This design was run with modified .lib files in place of the original ASAP7 PDK's. Gate delays, capacitances and power were changed (see the excerpt below), so these are not the results of the original ASAP7. The PDK's .lef, .gds and wire RC files are unchanged.

[config.mk]
export PLATFORM = asap7
export DESIGN_NAME = ch0re_mem_stage
export DESIGN_NICKNAME = d
export VERILOG_FILES = /design/src/rtl/ch0re_types.sv /design/src/rtl/ch0re_mem_align.sv /design/src/rtl/ch0re_mem_stage.sv
export SDC_FILE = /design/constraint.sdc
export NUM_CORES = 1
export LEC_CHECK = 0
export ABC_AREA = 1
export BUFFER_PORTS_ARGS = -buffer_cell BUFx2_ASAP7_75t_R
export CORE_MARGIN = 2
export CORE_UTILIZATION = 50
export CORNER = TC
export CTS_BUF_LIST = BUFx4_ASAP7_75t_R BUFx8_ASAP7_75t_R
export CTS_CLUSTER_DIAMETER = 10
export CTS_CLUSTER_SIZE = 40
export DETAILED_ROUTE_END_ITERATION = 8
export PLACE_DENSITY = 0.82
export SYNTH_ARGS = -nofsm -noshare
export SYNTH_HDL_FRONTEND = slang
export SYNTH_SLANG_ARGS = --single-unit
export TC_NLDM_LIB_FILES = /design/modified/asap7sc7p5t_AO_RVT_TT_nldm_211120.lib /design/modified/asap7sc7p5t_INVBUF_RVT_TT_nldm_220122.lib /design/modified/asap7sc7p5t_OA_RVT_TT_nldm_211120.lib /design/modified/asap7sc7p5t_SIMPLE_RVT_TT_nldm_211120.lib /design/modified/asap7sc7p5t_SEQ_RVT_TT_nldm_220123.lib
[constraint.sdc]
# times in ps, capacitances in fF
create_clock -name i_clk -period 880 [get_ports i_clk]
set_clock_uncertainty 20 [all_clocks]
set_input_delay 176 -clock i_clk [delete_from_list [all_inputs] [get_ports i_clk]]
set_output_delay 176 -clock i_clk [all_outputs]
set_load 10 [all_outputs]
[src/rtl/ch0re_types.sv]
// Shared types for the ch0re pipeline: memory op/size encodings and the MEM-stage FSM states.
package ch0re_types;

    typedef enum logic [1:0] {
        MEM_NONE  = 2'd0,
        MEM_LOAD  = 2'd1,
        MEM_STORE = 2'd2
    } mem_op_e;

    typedef enum logic [1:0] {
        SZ_B = 2'd0,
        SZ_H = 2'd1,
        SZ_W = 2'd2,
        SZ_D = 2'd3
    } mem_size_e;

    typedef enum logic [1:0] {
        StIdle = 2'd0,
        StReq  = 2'd1,
        StWait = 2'd2
    } mem_state_e;

    // Natural alignment within a doubleword: the low log2(size) address bits must be zero.
    function automatic logic is_misaligned(input logic [2:0] lane, input mem_size_e size);
        case (size)
            SZ_H:    return lane[0];
            SZ_W:    return |lane[1:0];
            SZ_D:    return |lane;
            default: return 1'b0;
        endcase
    endfunction

endpackage

[src/rtl/ch0re_mem_align.sv]
// Combinational lane logic: alignment check, byte enables and store shift on the request side,
// load extraction and sign/zero extension on the response side.
module ch0re_mem_align
    import ch0re_types::*;
#(
    parameter int unsigned XLEN = 64
) (
    input  logic [2:0]      req_lane,
    input  mem_size_e       req_size,
    input  logic [XLEN-1:0] req_wdata,
    output logic            req_misaligned,
    output logic [7:0]      req_be,
    output logic [XLEN-1:0] req_wdata_sh,
    input  logic [2:0]      rsp_lane,
    input  mem_size_e       rsp_size,
    input  logic            rsp_unsigned,
    input  logic [XLEN-1:0] rsp_rdata,
    output logic [XLEN-1:0] rsp_data
);

    logic [XLEN-1:0] rsp_shifted;

    always_comb begin
        req_misaligned = is_misaligned(req_lane, req_size);
        req_be         = 8'hFF;
        case (req_size)
            SZ_B:    req_be = 8'h01 << req_lane;
            SZ_H:    req_be = 8'h03 << req_lane;
            SZ_W:    req_be = 8'h0F << req_lane;
            default: req_be = 8'hFF;
        endcase
        req_wdata_sh = req_wdata << {req_lane, 3'b000};
    end

    always_comb begin
        rsp_shifted = rsp_rdata >> {rsp_lane, 3'b000};
        rsp_data    = rsp_shifted;
        case (rsp_size)
            SZ_B: rsp_data = {{(XLEN-8){~rsp_unsigned & rsp_shifted[7]}}, rsp_shifted[7:0]};
            SZ_H: rsp_data = {{(XLEN-16){~rsp_unsigned & rsp_shifted[15]}}, rsp_shifted[15:0]};
            SZ_W: rsp_data = {{(XLEN-32){~rsp_unsigned & rsp_shifted[31]}}, rsp_shifted[31:0]};
            default: rsp_data = rsp_shifted;
        endcase
    end

endmodule

[src/rtl/ch0re_mem_stage.sv]
// MEM pipeline stage: turns EX results into data-memory loads/stores over a req/gnt/rvalid port
// and hands single-cycle results to WB. One op in flight; EX is stalled via o_ready.
module ch0re_mem_stage
    import ch0re_types::*;
#(
    parameter int unsigned XLEN   = 64,
    parameter int unsigned REG_AW = 5
) (
    input  logic              i_clk,
    input  logic              i_rst,
    input  logic              i_valid,
    output logic              o_ready,
    input  logic [1:0]        i_mem_op,
    input  logic [1:0]        i_size,
    input  logic              i_unsigned,
    input  logic [XLEN-1:0]   i_addr,
    input  logic [XLEN-1:0]   i_wdata,
    input  logic [REG_AW-1:0] i_rd,
    input  logic              i_rd_we,
    output logic              o_valid,
    output logic [REG_AW-1:0] o_rd,
    output logic              o_rd_we,
    output logic [XLEN-1:0]   o_data,
    output logic              o_misaligned,
    output logic              o_dmem_req,
    input  logic              i_dmem_gnt,
    output logic              o_dmem_we,
    output logic [XLEN-1:0]   o_dmem_addr,
    output logic [7:0]        o_dmem_be,
    output logic [XLEN-1:0]   o_dmem_wdata,
    input  logic              i_dmem_rvalid,
    input  logic [XLEN-1:0]   i_dmem_rdata
);

    mem_state_e state_q, state_d;

    // Op context captured on accept
    mem_op_e           op_q, op_d;
    mem_size_e         size_q, size_d;
    logic              uns_q, uns_d;
    logic [2:0]        lane_q, lane_d;
    logic [REG_AW-1:0] rd_q, rd_d;
    logic              rd_we_lat_q, rd_we_lat_d;

    // Registered outputs
    logic              valid_q, valid_d;
    logic              rd_we_q, rd_we_d;
    logic [XLEN-1:0]   data_q, data_d;
    logic              misal_q, misal_d;
    logic              req_q, req_d;
    logic              we_q, we_d;
    logic [XLEN-1:0]   daddr_q, daddr_d;
    logic [7:0]        be_q, be_d;
    logic [XLEN-1:0]   dwdata_q, dwdata_d;

    mem_op_e           in_op;
    mem_size_e         in_size;
    logic              accept;
    logic              req_misaligned;
    logic [7:0]        req_be;
    logic [XLEN-1:0]   req_wdata_sh;
    logic [XLEN-1:0]   load_data;

    assign in_op   = mem_op_e'(i_mem_op);
    assign in_size = mem_size_e'(i_size);
    assign o_ready = (state_q == StIdle);
    assign accept  = i_valid & o_ready;

    ch0re_mem_align #(
        .XLEN (XLEN)
    ) u_align (
        .req_lane       (i_addr[2:0]),
        .req_size       (in_size),
        .req_wdata      (i_wdata),
        .req_misaligned (req_misaligned),
        .req_be         (req_be),
        .req_wdata_sh   (req_wdata_sh),
        .rsp_lane       (lane_q),
        .rsp_size       (size_q),
        .rsp_unsigned   (uns_q),
        .rsp_rdata      (i_dmem_rdata),
        .rsp_data       (load_data)
    );

    always_comb begin
        state_d     = state_q;
        op_d        = op_q;
        size_d      = size_q;
        uns_d       = uns_q;
        lane_d      = lane_q;
        rd_d        = rd_q;
        rd_we_lat_d = rd_we_lat_q;
        valid_d     = 1'b0;
        rd_we_d     = 1'b0;
        misal_d     = 1'b0;
        data_d      = data_q;
        req_d       = req_q;
        we_d        = we_q;
        daddr_d     = daddr_q;
        be_d        = be_q;
        dwdata_d    = dwdata_q;

        case (state_q)
            StIdle: begin
                if (accept) begin
                    op_d        = in_op;
                    size_d      = in_size;
                    uns_d       = i_unsigned;
                    lane_d      = i_addr[2:0];
                    rd_d        = i_rd;
                    rd_we_lat_d = i_rd_we;
                    if (in_op == MEM_NONE) begin
                        valid_d = 1'b1;
                        rd_we_d = i_rd_we;
                        data_d  = i_addr;
                    end else if (req_misaligned) begin
                        // Fault retires without touching memory; report the faulting address
                        valid_d = 1'b1;
                        misal_d = 1'b1;
                        data_d  = i_addr;
                    end else begin
                        state_d  = StReq;
                        req_d    = 1'b1;
                        we_d     = (in_op == MEM_STORE);
                        daddr_d  = {i_addr[XLEN-1:3], 3'b000};
                        be_d     = req_be;
                        dwdata_d = req_wdata_sh;
                    end
                end
            end
            StReq: begin
                if (i_dmem_gnt) begin
                    req_d = 1'b0;
                    if (op_q == MEM_STORE) begin
                        state_d = StIdle;
                        valid_d = 1'b1;
                    end else begin
                        state_d = StWait;
                    end
                end
            end
            StWait: begin
                if (i_dmem_rvalid) begin
                    state_d = StIdle;
                    valid_d = 1'b1;
                    rd_we_d = rd_we_lat_q;
                    data_d  = load_data;
                end
            end
            default: begin
                state_d = StIdle;
                req_d   = 1'b0;
            end
        endcase
    end

    always_ff @(posedge i_clk) begin
        if (i_rst) begin
            state_q     <= StIdle;
            op_q        <= MEM_NONE;
            size_q      <= SZ_B;
            uns_q       <= 1'b0;
            lane_q      <= '0;
            rd_q        <= '0;
            rd_we_lat_q <= 1'b0;
            valid_q     <= 1'b0;
            rd_we_q     <= 1'b0;
            data_q      <= '0;
            misal_q     <= 1'b0;
            req_q       <= 1'b0;
            we_q        <= 1'b0;
            daddr_q     <= '0;
            be_q        <= '0;
            dwdata_q    <= '0;
        end else begin
            state_q     <= state_d;
            op_q        <= op_d;
            size_q      <= size_d;
            uns_q       <= uns_d;
            lane_q      <= lane_d;
            rd_q        <= rd_d;
            rd_we_lat_q <= rd_we_lat_d;
            valid_q     <= valid_d;
            rd_we_q     <= rd_we_d;
            data_q      <= data_d;
            misal_q     <= misal_d;
            req_q       <= req_d;
            we_q        <= we_d;
            daddr_q     <= daddr_d;
            be_q        <= be_d;
            dwdata_q    <= dwdata_d;
        end
    end

    assign o_valid      = valid_q;
    assign o_rd         = rd_q;
    assign o_rd_we      = rd_we_q;
    assign o_data       = data_q;
    assign o_misaligned = misal_q;
    assign o_dmem_req   = req_q;
    assign o_dmem_we    = we_q;
    assign o_dmem_addr  = daddr_q;
    assign o_dmem_be    = be_q;
    assign o_dmem_wdata = dwdata_q;

endmodule

[asap7_excerpts/config.mk]
# Excerpt of asap7/config.mk
# The design's config.mk overrides what is set with ?=.
export DONT_USE_CELLS          = *x1p*_ASAP7* *xp*_ASAP7*
export DONT_USE_CELLS          += SDF* ICG*
export PLACE_DENSITY ?= 0.60
export MIN_ROUTING_LAYER       ?= M2
export MIN_CLK_ROUTING_LAYER   ?= M4
export MAX_ROUTING_LAYER       ?= M7
[asap7_excerpts/tech.lef]
# Excerpt of asap7/lef/asap7_tech_1x_201209.lef
LAYER M2
  TYPE ROUTING ;
  DIRECTION HORIZONTAL ;
  WIDTH 0.018 ;
  PITCH 0.045 0.036 ;
END M2
LAYER M3
  TYPE ROUTING ;
  DIRECTION VERTICAL ;
  PITCH 0.036 ;
  WIDTH 0.018 ;
END M3
LAYER M4
  TYPE ROUTING ;
  DIRECTION HORIZONTAL ;
  PITCH 0.048 ;
  WIDTH 0.024 ;
END M4
LAYER M5
  TYPE ROUTING ;
  DIRECTION VERTICAL ;
  PITCH 0.048 ;
  WIDTH 0.024 ;
END M5
LAYER M6
  TYPE ROUTING ;
  DIRECTION HORIZONTAL ;
  PITCH 0.064 ;
  WIDTH 0.032 ;
END M6
LAYER M7
  TYPE ROUTING ;
  DIRECTION VERTICAL ;
  PITCH 0.064 ;
  WIDTH 0.032 ;
  TYPE ROUTING ;
  DIRECTION VERTICAL ;
END M7
# Excerpt of asap7/lef/asap7sc7p5t_28_R_1x_220121a.lef
SITE asap7sc7p5t
  CLASS CORE ;
  SIZE 0.054 BY 0.270 ;
END asap7sc7p5t
[asap7_excerpts/setRC.tcl]
# Excerpt of asap7/setRC.tcl
# kohm/um and fF/um, for estimates until the routed wires are extracted.
set_layer_rc -layer M2 -resistance 4.62311E-02 -capacitance 1.84542E-01
set_layer_rc -layer M3 -resistance 3.63251E-02 -capacitance 1.53955E-01
set_layer_rc -layer M4 -resistance 2.03083E-02 -capacitance 1.89434E-01
set_layer_rc -layer M5 -resistance 1.93005E-02 -capacitance 1.71593E-01
set_layer_rc -layer M6 -resistance 1.18619E-02 -capacitance 1.76146E-01
set_layer_rc -layer M7 -resistance 1.25311E-02 -capacitance 1.47030E-01
set_wire_rc -signal -resistance 3.23151E-02 -capacitance 1.73323E-01
set_wire_rc -clock -resistance 5.13971E-02 -capacitance 1.44549E-01
[asap7_excerpts/modified/cells.lib]
/* modified .lib (not the original values) */
/* Excerpt of the modified library that the flow read. Cells: for some kinds of gate, the type with
   the most instances after synthesis of the first run. Some cells of the worst setup path after
   synthesis of the first run are included. Some of that path's arcs have their delay table, with
   only the index points near the path's slews and loads. Further tables are examples, with their
   first few index points only. Units and nominal conditions, the same in each file, are given once.
   Everything else is left out. */
/* /design/modified/asap7sc7p5t_AO_RVT_TT_nldm_211120.lib (modified) */
library (asap7sc7p5t_AO_RVT_TT_nldm_211120) {
  delay_model : table_lookup;
  capacitive_load_unit (1,ff);
  leakage_power_unit : "1pW";
  time_unit : "1ps";
  voltage_unit : "1V";
  input_threshold_pct_fall : 50;
  input_threshold_pct_rise : 50;
  nom_voltage : 0.7;
  output_threshold_pct_fall : 50;
  output_threshold_pct_rise : 50;
  slew_lower_threshold_pct_fall : 10;
  slew_lower_threshold_pct_rise : 10;
  slew_upper_threshold_pct_fall : 90;
  slew_upper_threshold_pct_rise : 90;
  lu_table_template (delay_template_7x7_x1) {
    variable_1 : input_net_transition;
    variable_2 : total_output_net_capacitance;
  }
  cell (AO21x1_ASAP7_75t_R) {
    area : 0.08748;
    leakage_power () {
      value : 80.0798;
    }
    pin (Y) {
      direction : output;
      function : "(A1 * A2) + (B)";
      max_capacitance : 46.08;
      timing () {
        related_pin : "A1";
        timing_sense : positive_unate;
        timing_type : combinational;
        cell_fall (delay_template_7x7_x1) {
          index_1 ("20, 40");
          index_2 ("0.72, 1.44");
          values ( \
            "33.7097, 37.8909", \
            "41.289, 45.6127" \
          );
        }
      }
    }
    pin (A1) {
      direction : input;
      capacitance : 0.578266;
    }
    pin (A2) {
      direction : input;
      capacitance : 0.592821;
    }
    pin (B) {
      direction : input;
      capacitance : 0.593566;
    }
  }
}
/* /design/modified/asap7sc7p5t_INVBUF_RVT_TT_nldm_220122.lib (modified) */
library (asap7sc7p5t_INVBUF_RVT_TT_nldm_211120) {
  lu_table_template (delay_template_7x7_x1) {
    variable_1 : input_net_transition;
    variable_2 : total_output_net_capacitance;
  }
  cell (BUFx2_ASAP7_75t_R) {
    area : 0.0729;
    leakage_power () {
      value : 110.505;
    }
    pin (Y) {
      direction : output;
      function : "A";
      max_capacitance : 92.16;
    }
    pin (A) {
      direction : input;
      capacitance : 0.625106;
    }
  }
  cell (BUFx6f_ASAP7_75t_R) {
    area : 0.1458;
    pin (Y) {
      direction : output;
      function : "A";
      max_capacitance : 184.32;
      timing () {
        related_pin : "A";
        timing_sense : positive_unate;
        timing_type : combinational;
        cell_fall (delay_template_7x7_x1) {
          index_1 ("10, 20");
          index_2 ("2.88, 5.76, 11.52");
          values ( \
            "25.8213, 29.1069, 34.6073", \
            "31.0402, 34.2792, 39.7802" \
          );
        }
      }
    }
    pin (A) {
      direction : input;
      capacitance : 1.40736;
    }
  }
  cell (INVx1_ASAP7_75t_R) {
    area : 0.04374;
    leakage_power () {
      value : 33.2532;
    }
    pin (Y) {
      direction : output;
      function : "!A";
      max_capacitance : 46.08;
      timing () {
        related_pin : "A";
        timing_sense : negative_unate;
        timing_type : combinational;
        cell_rise (delay_template_7x7_x1) {
          index_1 ("10, 20, 40");
          index_2 ("0.72, 1.44");
          values ( \
            "9.13433, 12.1967", \
            "12.1729, 16.032", \
            "16.4744, 21.7335" \
          );
        }
      }
    }
    pin (A) {
      direction : input;
      capacitance : 0.551736;
    }
  }
}
/* /design/modified/asap7sc7p5t_OA_RVT_TT_nldm_211120.lib (modified) */
library (asap7sc7p5t_OA_RVT_TT_nldm_211120) {
  lu_table_template (delay_template_7x7_x1) {
    variable_1 : input_net_transition;
    variable_2 : total_output_net_capacitance;
  }
  power_lut_template (power_template_7x7_x1) {
    variable_1 : input_transition_time;
    variable_2 : total_output_net_capacitance;
  }
  cell (OAI21x1_ASAP7_75t_R) {
    area : 0.11664;
    leakage_power () {
      value : 117.671;
    }
    pin (Y) {
      direction : output;
      function : "(!A1 * !A2) + (!B)";
      max_capacitance : 46.08;
      timing () {
        related_pin : "A1";
        timing_sense : negative_unate;
        timing_type : combinational;
        cell_rise (delay_template_7x7_x1) {
          index_1 ("5, 10");
          index_2 ("0.72, 1.44, 2.88");
          values ( \
            "13.8443, 17.6631, 25.2418", \
            "15.8771, 19.7342, 27.3608" \
          );
        }
      }
      internal_power () {
        related_pin : "B";
        when : "(!A1 * A2)";
        rise_power (power_template_7x7_x1) {
          index_1 ("5, 10");
          index_2 ("0.72, 1.44, 2.88");
          values ( \
            "0.367217, 0.371161, 0.377499", \
            "0.356521, 0.363664, 0.36626" \
          );
        }
      }
    }
    pin (A1) {
      direction : input;
      capacitance : 0.867672;
    }
    pin (A2) {
      direction : input;
      capacitance : 0.742948;
    }
    pin (B) {
      direction : input;
      capacitance : 0.975538;
    }
  }
}
/* /design/modified/asap7sc7p5t_SIMPLE_RVT_TT_nldm_211120.lib (modified) */
library (asap7sc7p5t_SIMPLE_RVT_TT_nldm_211120) {
  lu_table_template (delay_template_7x7_x1) {
    variable_1 : input_net_transition;
    variable_2 : total_output_net_capacitance;
  }
  power_lut_template (power_template_7x7_x1) {
    variable_1 : input_transition_time;
    variable_2 : total_output_net_capacitance;
  }
  cell (AND3x1_ASAP7_75t_R) {
    area : 0.08748;
    leakage_power () {
      value : 89.6764;
    }
    pin (Y) {
      direction : output;
      function : "(A * B * C)";
      max_capacitance : 46.08;
      timing () {
        related_pin : "A";
        timing_sense : positive_unate;
        timing_type : combinational;
        cell_rise (delay_template_7x7_x1) {
          index_1 ("5, 10");
          index_2 ("0.72, 1.44");
          values ( \
            "26.7219, 31.3364", \
            "28.3028, 32.975" \
          );
        }
      }
    }
    pin (A) {
      direction : input;
      capacitance : 0.495394;
    }
    pin (B) {
      direction : input;
      capacitance : 0.464533;
    }
    pin (C) {
      direction : input;
      capacitance : 0.463924;
    }
  }
  cell (NAND2x1_ASAP7_75t_R) {
    area : 0.08748;
    leakage_power () {
      value : 99.4467;
    }
    pin (Y) {
      direction : output;
      function : "(!A) + (!B)";
      max_capacitance : 46.08;
      timing () {
        related_pin : "A";
        timing_sense : negative_unate;
        timing_type : combinational;
        cell_fall (delay_template_7x7_x1) {
          index_1 ("20, 40");
          index_2 ("1.44, 2.88");
          values ( \
            "13.0095, 17.4118", \
            "16.146, 21.292" \
          );
        }
      }
      internal_power () {
        related_pin : "B";
        rise_power (power_template_7x7_x1) {
          index_1 ("5, 10, 20");
          index_2 ("0.72, 1.44, 2.88");
          values ( \
            "0.22104, 0.229833, 0.236955", \
            "0.212344, 0.219233, 0.227202", \
            "0.203742, 0.208984, 0.216924" \
          );
        }
      }
    }
    pin (A) {
      direction : input;
      capacitance : 1.0793;
    }
    pin (B) {
      direction : input;
      capacitance : 1.07946;
    }
  }
  cell (NOR2x1_ASAP7_75t_R) {
    area : 0.08748;
    leakage_power () {
      value : 91.0897;
    }
    pin (Y) {
      direction : output;
      function : "(!A * !B)";
      max_capacitance : 46.08;
      timing () {
        related_pin : "A";
        timing_sense : negative_unate;
        timing_type : combinational;
        cell_rise (delay_template_7x7_x1) {
          index_1 ("5, 10");
          index_2 ("0.72, 1.44, 2.88");
          values ( \
            "12.9146, 16.8187, 24.5098", \
            "15.0069, 18.9418, 26.6729" \
          );
        }
      }
    }
    pin (A) {
      direction : input;
      capacitance : 1.12152;
    }
    pin (B) {
      direction : input;
      capacitance : 1.13924;
    }
  }
  cell (OR3x1_ASAP7_75t_R) {
    area : 0.08748;
    leakage_power () {
      value : 110.641;
    }
    pin (Y) {
      direction : output;
      function : "(A) + (B) + (C)";
      max_capacitance : 46.08;
      timing () {
        related_pin : "A";
        timing_sense : positive_unate;
        timing_type : combinational;
        cell_fall (delay_template_7x7_x1) {
          index_1 ("20, 40");
          index_2 ("0.72, 1.44");
          values ( \
            "26.0972, 29.2538", \
            "30.9127, 34.1407" \
          );
        }
      }
    }
    pin (A) {
      direction : input;
      capacitance : 0.627;
    }
    pin (B) {
      direction : input;
      capacitance : 0.586246;
    }
    pin (C) {
      direction : input;
      capacitance : 0.586549;
    }
  }
  cell (TIELOx1_ASAP7_75t_R) {
    area : 0.04374;
    leakage_power () {
      value : 2.1026;
    }
    pin (L) {
      direction : output;
      function : "0";
    }
  }
}
/* /design/modified/asap7sc7p5t_SEQ_RVT_TT_nldm_220123.lib (modified) */
library (asap7sc7p5t_SEQ_RVT_TT_nldm_220123) {
  lu_table_template (delay_template_7x7) {
    variable_1 : input_net_transition;
    variable_2 : total_output_net_capacitance;
  }
  power_lut_template (passive_power_template_7x1) {
    variable_1 : input_transition_time;
  }
  cell (DFFHQNx1_ASAP7_75t_R) {
    area : 0.2916;
    leakage_power () {
      value : 181.492;
    }
    pin (QN) {
      direction : output;
      function : "IQN";
      max_capacitance : 46.08;
      timing () {
        related_pin : "CLK";
        timing_sense : non_unate;
        timing_type : rising_edge;
        cell_rise (delay_template_7x7) {
          index_1 ("5, 10");
          index_2 ("0.72, 1.44");
          values ( \
            "72.6727, 80.2257", \
            "75.3475, 82.909" \
          );
        }
      }
    }
    pin (CLK) {
      direction : input;
      capacitance : 0.427262;
      internal_power () {
        when : "(!D * !QN)";
        fall_power (passive_power_template_7x1) {
          index_1 ("5, 10");
          values ( \
            "1.08455, 1.07807" \
          );
        }
      }
    }
    pin (D) {
      direction : input;
      capacitance : 0.50294;
    }
    ff (IQN,IQNN) {
      clocked_on : "CLK";
      next_state : "!D";
    }
  }
}
(results with the modified .lib)
; ---- Word level (Yosys, flattened, before mapping)
; Index checks and enable logic that the tools add are counted.
[totals]
reg_bits = 218
inputBits = 208
out_inout_bits = 211
wordCells = 90
[op_classes]
eq_ne = 15
shifts = 5
n_mux = 31
bitwise = 10
n_reduce_logical = 13
[ops]
columns = op, count
row1 = 2-to-1 mux 64 bit, 4
row2 = one-hot mux 64 bit (3 select lines), 1
row3 = one-hot mux 64 bit (2 select lines), 1
row4 = left shift 64 x 6 -> 64 bit, 1
row5 = >> shifter 64 x 6 -> 64 bit, 1
row6 = one-hot mux 8 bit (3 select lines), 1
row7 = 2-to-1 mux 1 bit, 13
row8 = equality test 2 bit (second input constant), 6
row9 = 2-to-1 mux 2 bit, 6
row10 = AND reduction 5 bit, 2
row11 = one-hot mux 1 bit (3 select lines), 3
row12 = zero test 2 bit, 4
row13 = != test 2 bit (second input constant), 4
row14 = AND reduction 4 bit, 2
row15 = left shift 1 x 3 -> 8 bit (first input constant), 1
row16 = left shift 2 x 3 -> 8 bit (first input constant), 1
row17 = left shift 4 x 3 -> 8 bit (first input constant), 1
row18 = equality test 2 x 1 -> 1 bit (second input constant), 3
row19 = NOT 1 bit, 6
row20 = one-hot mux 2 bit (3 select lines), 1
row21 = bitwise AND 1 bit, 4
row22 = OR reduction 4 bit, 1
row23 = != test 3 x 1 -> 1 bit (second input constant), 1
row24 = OR reduction 3 bit, 1
row25 = other kinds (5), 5

; ---- Depth between registers and ports, before layout
; Gate-level depths: netlist of the first run.
[depth]
ltp_word = 6
ltp_mapped = 12
ltp_nobuf = 10

; ---- Cells and area by module
; From an unflattened synthesis of the first run, not the netlist that was laid out.
[hier_totals]
cells_unflattened = 2284
hier_area_um2 = 246.883
[by_module_without_submodules]
columns = module, instances, cells_each, area_per_inst_um2, seq_area_each_um2
row1 = ch0re_mem_stage, 1, 1406, 165.060, 63.569
row2 = ch0re_mem_align, 1, 878, 81.823, 0.000

; ---- Worst setup path after synthesis of the first run
; No wires, ideal clock.
[synth_timing]
kind = input -> register
from = in i_addr[2]
to = reg state_q[0]
setup_ps = 30.0
arrival_ps = 489.3
t_required_ps = 830.0
setup_slack_ps = 340.7
path_stages = 11
n_path_buf = 5
cell_sequence = BUFx3 -> OR3x1 -> BUFx6f -> NAND2x2 -> NAND2x1 -> OR3x1 -> BUFx6f -> BUFx12f -> BUFx3 -> AO21x1 -> INVx1
[synth_between]
elab_chain_len = 4
[synth_rtl]
columns = element, line
row1 = "start, declared", ch0re_mem_stage.sv:16  ; input logic [XLEN-1:0] i_addr,
row2 = OR reduction 3 bit, ch0re_types.sv:28  ; SZ_D: return |lane;
row3 = one-hot mux 1 bit (3 select lines), ch0re_types.sv:25  ; case (size)
row4 = != test 2 bit (no line), n/a
row5 = AND reduction 5 bit (no line), n/a
row6 = "end signal, assigned", ch0re_mem_stage.sv:159  ; state_q <= StIdle;
row7 = "end signal, assigned", ch0re_mem_stage.sv:176  ; state_q <= state_d;
row8 = "end, declared", ch0re_mem_stage.sv:35  ; mem_state_e state_q, state_d;
; No other way between the ends.
; A chain may end at the register's enable or synchronous reset.

; ---- Final worst setup path of the first run
[layout_timing]
from = reg lane_q[1]
to = reg data_q[11], in the netlist o_data[11]
[layout_between]
elab_chain_len = 5
[layout_rtl]
columns = element, line
row1 = "start, declared", ch0re_mem_stage.sv:41  ; logic [2:0] lane_q, lane_d;
row2 = "start signal, assigned", ch0re_mem_stage.sv:180  ; lane_q <= lane_d;
row3 = >> shifter 64 x 6 -> 64 bit *, ch0re_mem_align.sv:36  ; rsp_shifted = rsp_rdata >> {rsp_lane, 3'b000};
row4 = bitwise AND 1 bit, ch0re_mem_align.sv:39  ; SZ_B: rsp_data = {{(XLEN-8){~rsp_unsigned & rsp_shifted[7]}}, rsp_shifted[7:0]};
row5 = one-hot mux 64 bit (3 select lines) *, ch0re_mem_align.sv:38  ; case (rsp_size)
row6 = 2-to-1 mux 64 bit *, ch0re_mem_stage.sv:143  ; if (i_dmem_rvalid) begin
row7 = one-hot mux 64 bit (2 select lines) *, ch0re_mem_stage.sv:103  ; case (state_q)
row8 = "end signal, assigned", ch0re_mem_stage.sv:185  ; data_q <= data_d;
row9 = "end, declared", ch0re_mem_stage.sv:48  ; logic [XLEN-1:0] data_q, data_d;
; Every way passes the cells marked *; elsewhere a longest branch is shown, timed or not. The select of a mux whose other input is x is not followed.

; ---- The excerpt's cells in the synthesized netlist of the first run
[synth_cells_by_type]
columns = cell_type, count, total_area_um2
row1 = INVx1, 368, 16.096
row2 = NAND2x1, 298, 26.069
row3 = DFFHQNx1, 218, 63.569
row4 = OAI21x1, 207, 24.144
row5 = AO21x1, 176, 15.396
row6 = BUFx2, 125, 9.112
row7 = OR3x1, 118, 10.323
row8 = AND3x1, 89, 7.786
row9 = NOR2x1, 78, 6.823
row10 = BUFx6f, 15, 2.187
row11 = TIELOx1, 1, 0.044
row12 = types not in the excerpt (18), 371, 42.603
row13 = all cells, 2064, 224.153

; ---- Slew, load and delay along the worst setup path after synthesis of the first run
; No wires, ideal clock.
[synth_path_start]
kind = input -> register
port_arrival_ps = 176.0
[synth_arcs]
columns = cell_type, pins, edges, input_transition_ps, load_fF, arc_delay_ps
row1 = BUFx3, A to Y, fall to fall, 0.0, 4.96, 29.0
row2 = OR3x1, C to Y, fall to fall, 23.0, 1.41, 30.9
row3 = BUFx6f, A to Y, fall to fall, 14.7, 7.47, 33.2
row4 = NAND2x2, B to Y, fall to rise, 19.3, 2.40, 15.4
row5 = NAND2x1, A to Y, rise to fall, 25.7, 1.75, 14.9
row6 = OR3x1, A to Y, fall to fall, 21.6, 1.41, 29.5
row7 = BUFx6f, A to Y, fall to fall, 15.2, 7.20, 33.1
row8 = BUFx12f, A to Y, fall to fall, 18.9, 9.12, 33.0
row9 = BUFx3, A to Y, fall to fall, 15.8, 9.80, 45.3
row10 = AO21x1, A1 to Y, fall to fall, 38.4, 0.55, 39.7
row11 = INVx1, A to Y, fall to rise, 13.8, 0.50, 9.3
[synth_capture]
arrival_ps = 489.3
t_required_ps = 830.0
setup_slack_ps = 340.7

(results with the modified .lib)
==> metrics.yaml, run 1 <==
status: "finished, final reports clean"
place_area_um2: 248
dr_wl_m4_um: 997
yosysTopAreaCell: "DFFHQNx1"
firstDrtPassIters: 4
yosys_warnings: 1
clock.fmax_ghz: 1.50
cts_buffer_depth: 3
grt_pass1_wl_um: 9880
drcViolationCount: 0
synthToLayoutAreaGrowth_pct: 13.2
nNetsFinal: 2563
setup_viol: 0
hold_viol: 0
post-route-util_pct: 57.8
synth_seq_cells: 218
clkLatencyLatePin_ps: 156
critical_path.top_delay_family: "buffers and inverters"
holdWs_ps: 21.0
instances_no_fill: 2516
pre_cts_slack_ps: 131
criticalPathCategory: "reg2reg"
syn_area_um2: 224
cts_buffers: 13
die_x_um: 25.2
regToRegSetupSlack_ps: 213
viasPerCell: 7.39
grt_pass1_vias: 16762
slowest_delay_ps: 195
holdBufCountCts: 0
finalPower_mw: 1.35
antenna_cells: 0
cts_setup_buffers: 0
drv_cap: 0
rsz0062_at_grt: "no"
min_from: "i_mem_op[1]"
crit_required_ps: 985
port_buffers: 415
drt-m2-wl_um: 2270
ff2ff_path_depth: 8
final-max-slew-violation-count: 0
fin_ws_ps: 213
critPathBufInv: 2
peakVddDrop_mv: 3.06
cts_tree: "done"
relSlewSlack_pct: 7.64
postSynth.asyncResetShare_pct: 0
clk_pin_slew_ps: 54
overflow: 0
critPathArrivalTime_ps: 772
grt_max_degree: 120
rr_startpoint: "lane_q[1]"
ys_types: 29
worstHoldEndpoint: "op_q[1]"
drive_gt1_share_pct: 27.1
power.leakage_nw: 173
vias: 18594
dp_cells: 2494
die_area_um2: 634
powerDensity_nw_per_um2: 5320
cts-root-buf: "BUFx4"
netlist_top_cells_area: "DFFHQNx1, NAND2x1, OAI21x1"
hpwlAfterDp_um: 5330
drt_iter0_markers: 375
wl_um: 6710
cp_cell_sequence: "INVx2, BUFx3, AND3x1, AO21x1, NAND2x1, AOI21x1, OAI21x1, AOI21x1"
routedWlPerCell_um: 2.67
stdcell_area_um2: 254
slowest_stage: "DFFHQNx3"
wl_m3_um: 2970
grt_use_total_pct: 12.2
hold_path_class: "in2reg"
io_pins: 419
worst_slew_pin_slew_ps: 296
crit_fanout: 37
die_h_um: 25.2
syn_avg_cell_area_um2: 0.109
ys.flop_type: "DFFHQNx1"
tns_ps: 0
crit_top_cell: "AOI21x1"
h-tree-depth: 1
seq_area_frac_synth_pct: 28.4
initial_core_util_pct: 51.1
period_minus_slack_ps: 667
rows: 77
synthCells: 2064
holdPathStages: 2
startpoint_type: "flip-flop"
core_um2: 439
antenna_left: 0
r2r_end: "o_data[11]"
timing.final.crit_share_pct: 75.8
synth_top_area_share_pct: 28.4
gp_congestion: 0.600
post_cts_resized: 0
clkSinkCount: 218
cp-end-kind: "flip-flop"
==> placed cells by master, fill, tap and decap left out, types with 5 or more instances in the layout <==
| cell type | instances |
|---|---|
| NAND3x1 | 23 |
| NAND2x1 | 298 |
| BUFx6f | 7 |
| OAI21x1 | 207 |
| OR3x1 | 118 |
| AND3x1 | 89 |
| AO21x1 | 176 |
| AND2x2 | 32 |
| BUFx8 | 10 |
| DFFHQNx1 | 214 |
| AO22x1 | 16 |
| INVx2 | 5 |
| OR2x2 | 15 |
| NOR2x1 | 78 |
| INVx1 | 363 |
| OA21x2 | 116 |
| BUFx2 | 413 |
| AOI21x1 | 109 |
| BUFx3 | 18 |
| AOI211x1 | 17 |
| OAI22x1 | 8 |
==> layer usage <==
metal  GRT usage, %  up-vias  share of wire (%)
M2             26.4     9701                 34
M5             5.10        0                7.1
M1                -     7168                  -
M7                0        -                  0
M6                0        0                  0
M3             22.8     1449                 44
M4             5.75      276                 15
==> worst max-delay path by stage <==
| stage | cells after the start | endpoint | start | slack, ps |
|---|---|---|---|---|
| after floorplan | 11 | state_q[0] | i_addr[2] | 341 |
| after global placement | 9 | o_data[9] | i_addr[1] | 141 |
| after detailed placement | 9 | o_data[9] | i_addr[1] | 131 |
| after CTS | 8 | o_data[11] | lane_q[1] | 219 |
| after global routing | 8 | o_data[11] | lane_q[1] | 195 |
| final | 8 | o_data[11] | lane_q[1] | 213 |
==> kinds of logic after synthesis <==
family	Yosys count	synth area share, %
flops	218	28.4
buf+inv	537	13.6
compound gates	652	31.5
simple gates	656	26.5
other cells	1	0.0195
==> flip-flops by register name, summed over array words and instances, names as in the netlist <==
| signal | count |
|---|---|
| o_dmem_be | 8 |
| size_q | 2 |
| rd_we_lat_q | 1 |
| o_dmem_req | 1 |
| op_q | 2 |
| state_q | 2 |
| o_rd_we | 1 |
| uns_q | 1 |
| o_misaligned | 1 |
| o_data | 64 |
| lane_q | 3 |
| o_rd | 5 |
| o_valid | 1 |
| o_dmem_we | 1 |
| o_dmem_wdata | 64 |
| o_dmem_addr | 61 |
==> power breakdown <==
group,switching [mW],leakage (nW),internal [mW]
clock,0.124,4.41,0.0799
sequential,0.0192,38.9,0.640
combinational,0.307,129,0.179
==> layout make-up <==
class                           instances  area (um2)
Tap cell                              154        4.49
Tie cell                                3       0.131
Clock buffer                           13        2.06
Clock inverter                          9        3.67
Sequential cell                       218        63.7
Inverter                              371        16.4
Multi-Input combinational cell       1308         130
Timing Repair Buffer                  440        33.2
Fill cell                            2251         185
==> synthesized netlist by cell type (23+ instances only) <==
cell type,count
BUFx2,125
OAI21x1,207
AO21x1,176
OA21x2,116
NAND2x1,298
INVx1,368
AOI21x1,109
AND3x1,89
AND2x2,32
OR3x1,118
NAND3x1,23
NOR2x1,78
DFFHQNx1,218
==> worst register-to-register path: cells and delay by family (launching register included) <==
family                 cells  stage delay (ps)
DFF                        1              195
buffers and inverters      2              245
AOI/OAI and AO/OA          4              111
and+or+nand+nor            2               65
(Power assumes the default switching activity.)
==> run 2: changes to the inputs <==
ABC_AREA = 0   (was 1)
PLACE_DENSITY = 0.85   (was 0.82)
clock period = 600 ps   (was 880 ps; I/O delays follow)
(results with the modified .lib)
==> run 2 against run 1 <==
Net effect:
- critical path type unchanged
- global-route usage rose by 0.24 points
- final area fell by 4.4%
- flip-flop and latch count unchanged
==> metrics.yaml, run 2 <==
die_area_um2: 602
vias: 18976
ys.flop_type: "DFFHQNx1"
yosys.cell_count.top_type: "INVx1"
wl_um: 6720
overflow: 0
yosys.area_share.simple_pct: 21.0
cts_setup_buffers: 0
status: "finished, final reports clean"
seq_area_frac_synth_pct: 30.1
pwr-share-clk_pct: 16.3
grt_pass1_wl_um: 9630
ys_top_cells_by_count: "INVx1, BUFx2, OA211x2"
port_buffers: 415
synth_seq_cells: 218
synth_comb_area_leader: "compound AO/OA/AOI/OAI gates"
hold_viol: 0
drive_gt1_share_pct: 50.2
post-route-util_pct: 58.5
crit_required_ps: 705
cp-end-kind: "flip-flop"
final-max-slew-violation-count: 0
clkSinkCount: 218
yosysTopAreaCell: "DFFHQNx1"
hold_path_class: "in2reg"
final_cell_mix: "BUFx2, INVx1, OA211x2"
yosys.area_share.xor_xnor_pct: 0
cts_buffer_depth: 3
syn_avg_cell_area_um2: 0.111
gp_congestion: 0.645
drt_iter0_markers: 580
antenna_cells: 0
routedWlPerCell_um: 2.84
pre_cts_slack_ps: 45.2
grt_use_total_pct: 12.5
nNetsFinal: 2419
die_h_um: 24.5
rows: 75
switchingPower_mw: 0.462
fillers: 2006
finalPower_mw: 1.71
synth_top_area_share_pct: 30.1
tns_ps: 0
fin_ws_ps: 47.9
io_pins: 419
drcViolationCount: 0
power.leakage_nw: 182
relSlewSlack_pct: 16.3
post_cts_resized: 0
yosys_warnings: 1
critPathArrivalTime_ps: 657
instances_no_fill: 2368
holdBufCountCts: 87
period_minus_slack_ps: 552
combPwrFrac_pct: 31.1
viasPerCell: 8.01
clk_pin_slew_ps: 44
firstDrtPassIters: 7
seqPwrFrac_pct: 52.7
ys_types: 33
clkLatencyLatePin_ps: 151
synth_compound_area_share_pct: 33.3
grt_pass1_vias: 16345
worst_slew_pin_slew_ps: 268
rsz0062_at_grt: "no"
antenna_left: 0
cts_tree: "done"
setup_viol: 0
netlist_top_cells_area: "DFFHQNx1, OA211x2, BUFx2"
postSynth.asyncResetShare_pct: 0
syn_area_um2: 211
p_int_mw: 1.25
clock.fmax_ghz: 1.81
die_x_um: 24.5
dp_cells: 2237
swShare_pct: 26.9
core_um2: 414
cts-root-buf: "BUFx4"
cts_buffers: 14
grt_max_degree: 119
final_common_cell: "BUFx2"
startpoint_type: "flip-flop"
criticalPathCategory: "reg2reg"
timing.final.crit_share_pct: 92.0
peakVddDrop_mv: 3.23
synthToLayoutAreaGrowth_pct: 15.1
hpwlAfterDp_um: 5140
synth_adder_area_share_pct: 0
initial_core_util_pct: 50.9
synthCells: 1905
powerDensity_nw_per_um2: 7060
crit_fanout: 32
drv_cap: 0
h-tree-depth: 1
-- run 2: changes by cell type after synthesis, moves of 42 or more --
cell,delta
NAND2x1,-211
AO32x1,+42
BUFx2,+142
INVx1,-89
OA211x2,+231
OAI21x1,-188
OA21x2,-78
NOR2x1,-55
OR3x1,-57
AOI21x1,-50
AND3x1,-48
AND2x2,+88
OR2x2,+108
-- run 2: cell type report --
| type | count | area, um2 | area share, % |
|---|---|---|---|
| timing repair buffer | 564 | 42.6 | 17.6 |
| clock inverter | 8 | 2.58 | 1.06 |
| sequential | 218 | 63.6 | 26.2 |
| clock buffer | 15 | 2.41 | 0.991 |
| tap | 150 | 4.37 | 1.80 |
| inverter | 280 | 12.3 | 5.07 |
| multi-input combinational | 1130 | 115 | 47.2 |
| tie | 3 | 0.131 | 0.0541 |
-- run 2: worst paths after layout --
kind	start	end	slack, ps	cells past startpoint
hold reg to reg	o_data[3]	o_data[3]	62	2
setup reg to reg	lane_q[0]	o_data[50]	48	8
setup / recovery	lane_q[0]	o_data[50]	48	8
hold / removal	i_rd[0]	o_rd[0]	8	3
-- run 2: cells by family after synthesis --
logic type,after synthesis
AOI/OAI and AO/OA,633
buffers and inverters,556
DFF,218
other,1
and+or+nand+nor,497
-- run 2: metal layers --
metal  part of all wire [%]  track usage [%]  routed length [um]
M2                       32             26.5                2130
M3                       44             22.7                2930
M5                      7.2             5.70                 483
M6                        0                0                   0
M4                       18             6.55                1180
M7                        0                0                   0
-- run 2: through the flow --
stage,area [um2],hold WS (ps)
6_report,243,8.36
3_3_place_gp,230,64.3
2_1_floorplan,211,61.9
3_5_place_dp,230,64.3
4_1_cts,241,0.0399
5_1_grt,243,-0.471
-- run 2: power groups by stage --
stage          clock, mW  combinational (mW)  sequential (mW)
2_1_floorplan          0               0.436            0.936
3_3_place_gp           0               0.510            0.939
3_5_place_dp           0               0.513            0.939
4_1_cts            0.280               0.526            0.902
5_1_grt            0.293               0.547            0.903
6_report           0.279               0.532            0.902
-- run 2: critical path, cell delays in order (launching register included) --
cell and delay, ps:
DFFHQNx3 134, INVx2 37, BUFx3 79, AOI21x1 35, AOI221x1 38, AND3x1 37, BUFx3 65, OR5x1 38
AO32x1 34
==> run 3: changes to the inputs <==
PLACE_DENSITY = 0.79   (was 0.85)
(results with the modified .lib)
==> run 3 against run 2 <==
Net effect:
- critical path depth decreased by 2
- sequential power about the same
- sequential share of layout area decreased by 0.12 points
- flip-flop and latch count unchanged
- setup slack got worse by 8.2 ps
- register-to-register slack got worse by 8 ps
- combinational power about the same
==> metrics.yaml, run 3 (same netlist as run 2, synthesis figures left out) <==
cts_buffer_depth: 3
gp_congestion: 0.637
die_x_um: 24.5
peakVddDrop_mv: 3.12
grt_use_total_pct: 12.6
initial_core_util_pct: 50.9
io_pins: 419
relSlewSlack_pct: 17.1
die_area_um2: 602
power.leakage_nw: 182
criticalPathCategory: "reg2reg"
clk_pin_slew_ps: 41
setup_viol: 0
grt_pass1_wl_um: 9790
timing.final.crit_share_pct: 93.4
core_um2: 414
tns_ps: 0
crit_required_ps: 697
drcViolationCount: 0
drt_iter0_markers: 589
drt-m2-wl_um: 2320
cp-end-kind: "flip-flop"
firstDrtPassIters: 4
cts_buffers: 13
synthToLayoutAreaGrowth_pct: 15.6
rows: 75
antenna_left: 0
hold_path_class: "in2reg"
port_buffers: 415
wl_um: 6840
critPathArrivalTime_ps: 658
nNetsFinal: 2426
clkSinkCount: 218
status: "finished, final reports clean"
viasPerCell: 7.99
clock.fmax_ghz: 1.78
cts-root-buf: "BUFx4"
cts_tree: "done"
routedWlPerCell_um: 2.88
die_h_um: 24.5
hpwlAfterDp_um: 5220
period_minus_slack_ps: 560
drive_gt1_share_pct: 50.5
wl_m3_um: 2970
overflow: 0
grt_pass1_vias: 16189
vias: 18987
highest_layer: "M7"
final_common_cell: "BUFx2"
antenna_cells: 0
final-max-slew-violation-count: 0
crit_fanout: 74
dr_wl_m4_um: 1140
final_cell_mix: "BUFx2, INVx1, OA211x2"
drv_cap: 0
worst_slew_pin_slew_ps: 265
powerDensity_nw_per_um2: 7030
hold_viol: 0
h-tree-depth: 1
startpoint_type: "flip-flop"
finalPower_mw: 1.71
rsz0062_at_grt: "no"
clkLatencyLatePin_ps: 148
grt_max_degree: 89
[run 3: cell count changes in the layout (fill, tap and decap cells not counted), sizes merged]
cell	before	now
BUF	579	585
CKINVDC	5	8
INV	283	281
[run 3: layout make-up]
class	instances	area (um2)
inverter	280	12.3
tie	3	0.131
multi-input combinational	1130	115
tap	150	4.37
clock inverter	9	3.41
clock buffer	13	2.06
sequential	218	63.6
timing repair buffer	572	43.2
fill	2121	171
[run 3: timing repair]
action	4_1_cts	5_1_grt
setup buffers	0	0
hold buffers	79	35
resized for setup	0	0
endpoints found under the hold margin	98	35
[run 3: path summary, 6_finish.rpt]
path	from	to	slack [ps]	cells past startpoint
worst min register to register	o_data[5]	o_data[5]	62	2
worst max register to register	lane_q[1]	o_data[3]	40	6
worst min-delay path	i_wdata[14]	o_dmem_wdata[22]	7	4
worst max-delay path	lane_q[1]	o_data[3]	40	6
[run 3: per-layer routing]
metal,track usage (%),vias up
M6,0,2
M3,22.8,1740
M4,6.75,310
M2,28.4,9901
M1,-,7018
M5,4.31,16
M7,0.0646,-
[run 3: critical path, stage by stage, from the launching register on]
cell and delay, ps:
DFFHQNx3 130, BUFx3 119, OA211x2 124, OR3x1 27, OA211x2 49, AO21x1 36, OAI21x1 18
[run 3: stage by stage]
stage	setup WS (ps)	util [%]	area [um2]	hold slack [ps]	instances
floorplan	81.1	-	211	61.9	1907
global placement	60.1	55.5	230	63.9	2239
detailed placement	53.4	55.5	230	63.9	2239
CTS	42.8	58.2	241	0.166	2340
global route	30.7	58.8	244	-1.51	2375
finish	39.6	58.8	244	7.32	2375
[run 3: power breakdown]
group	leakage (nW)	total [mW]	switching [mW]	internal, mW
logic	140	0.535	0.287	0.248
registers	38.7	0.901	0.0118	0.889
clock network	3.94	0.277	0.169	0.108
total	182	1.71	0.467	1.25
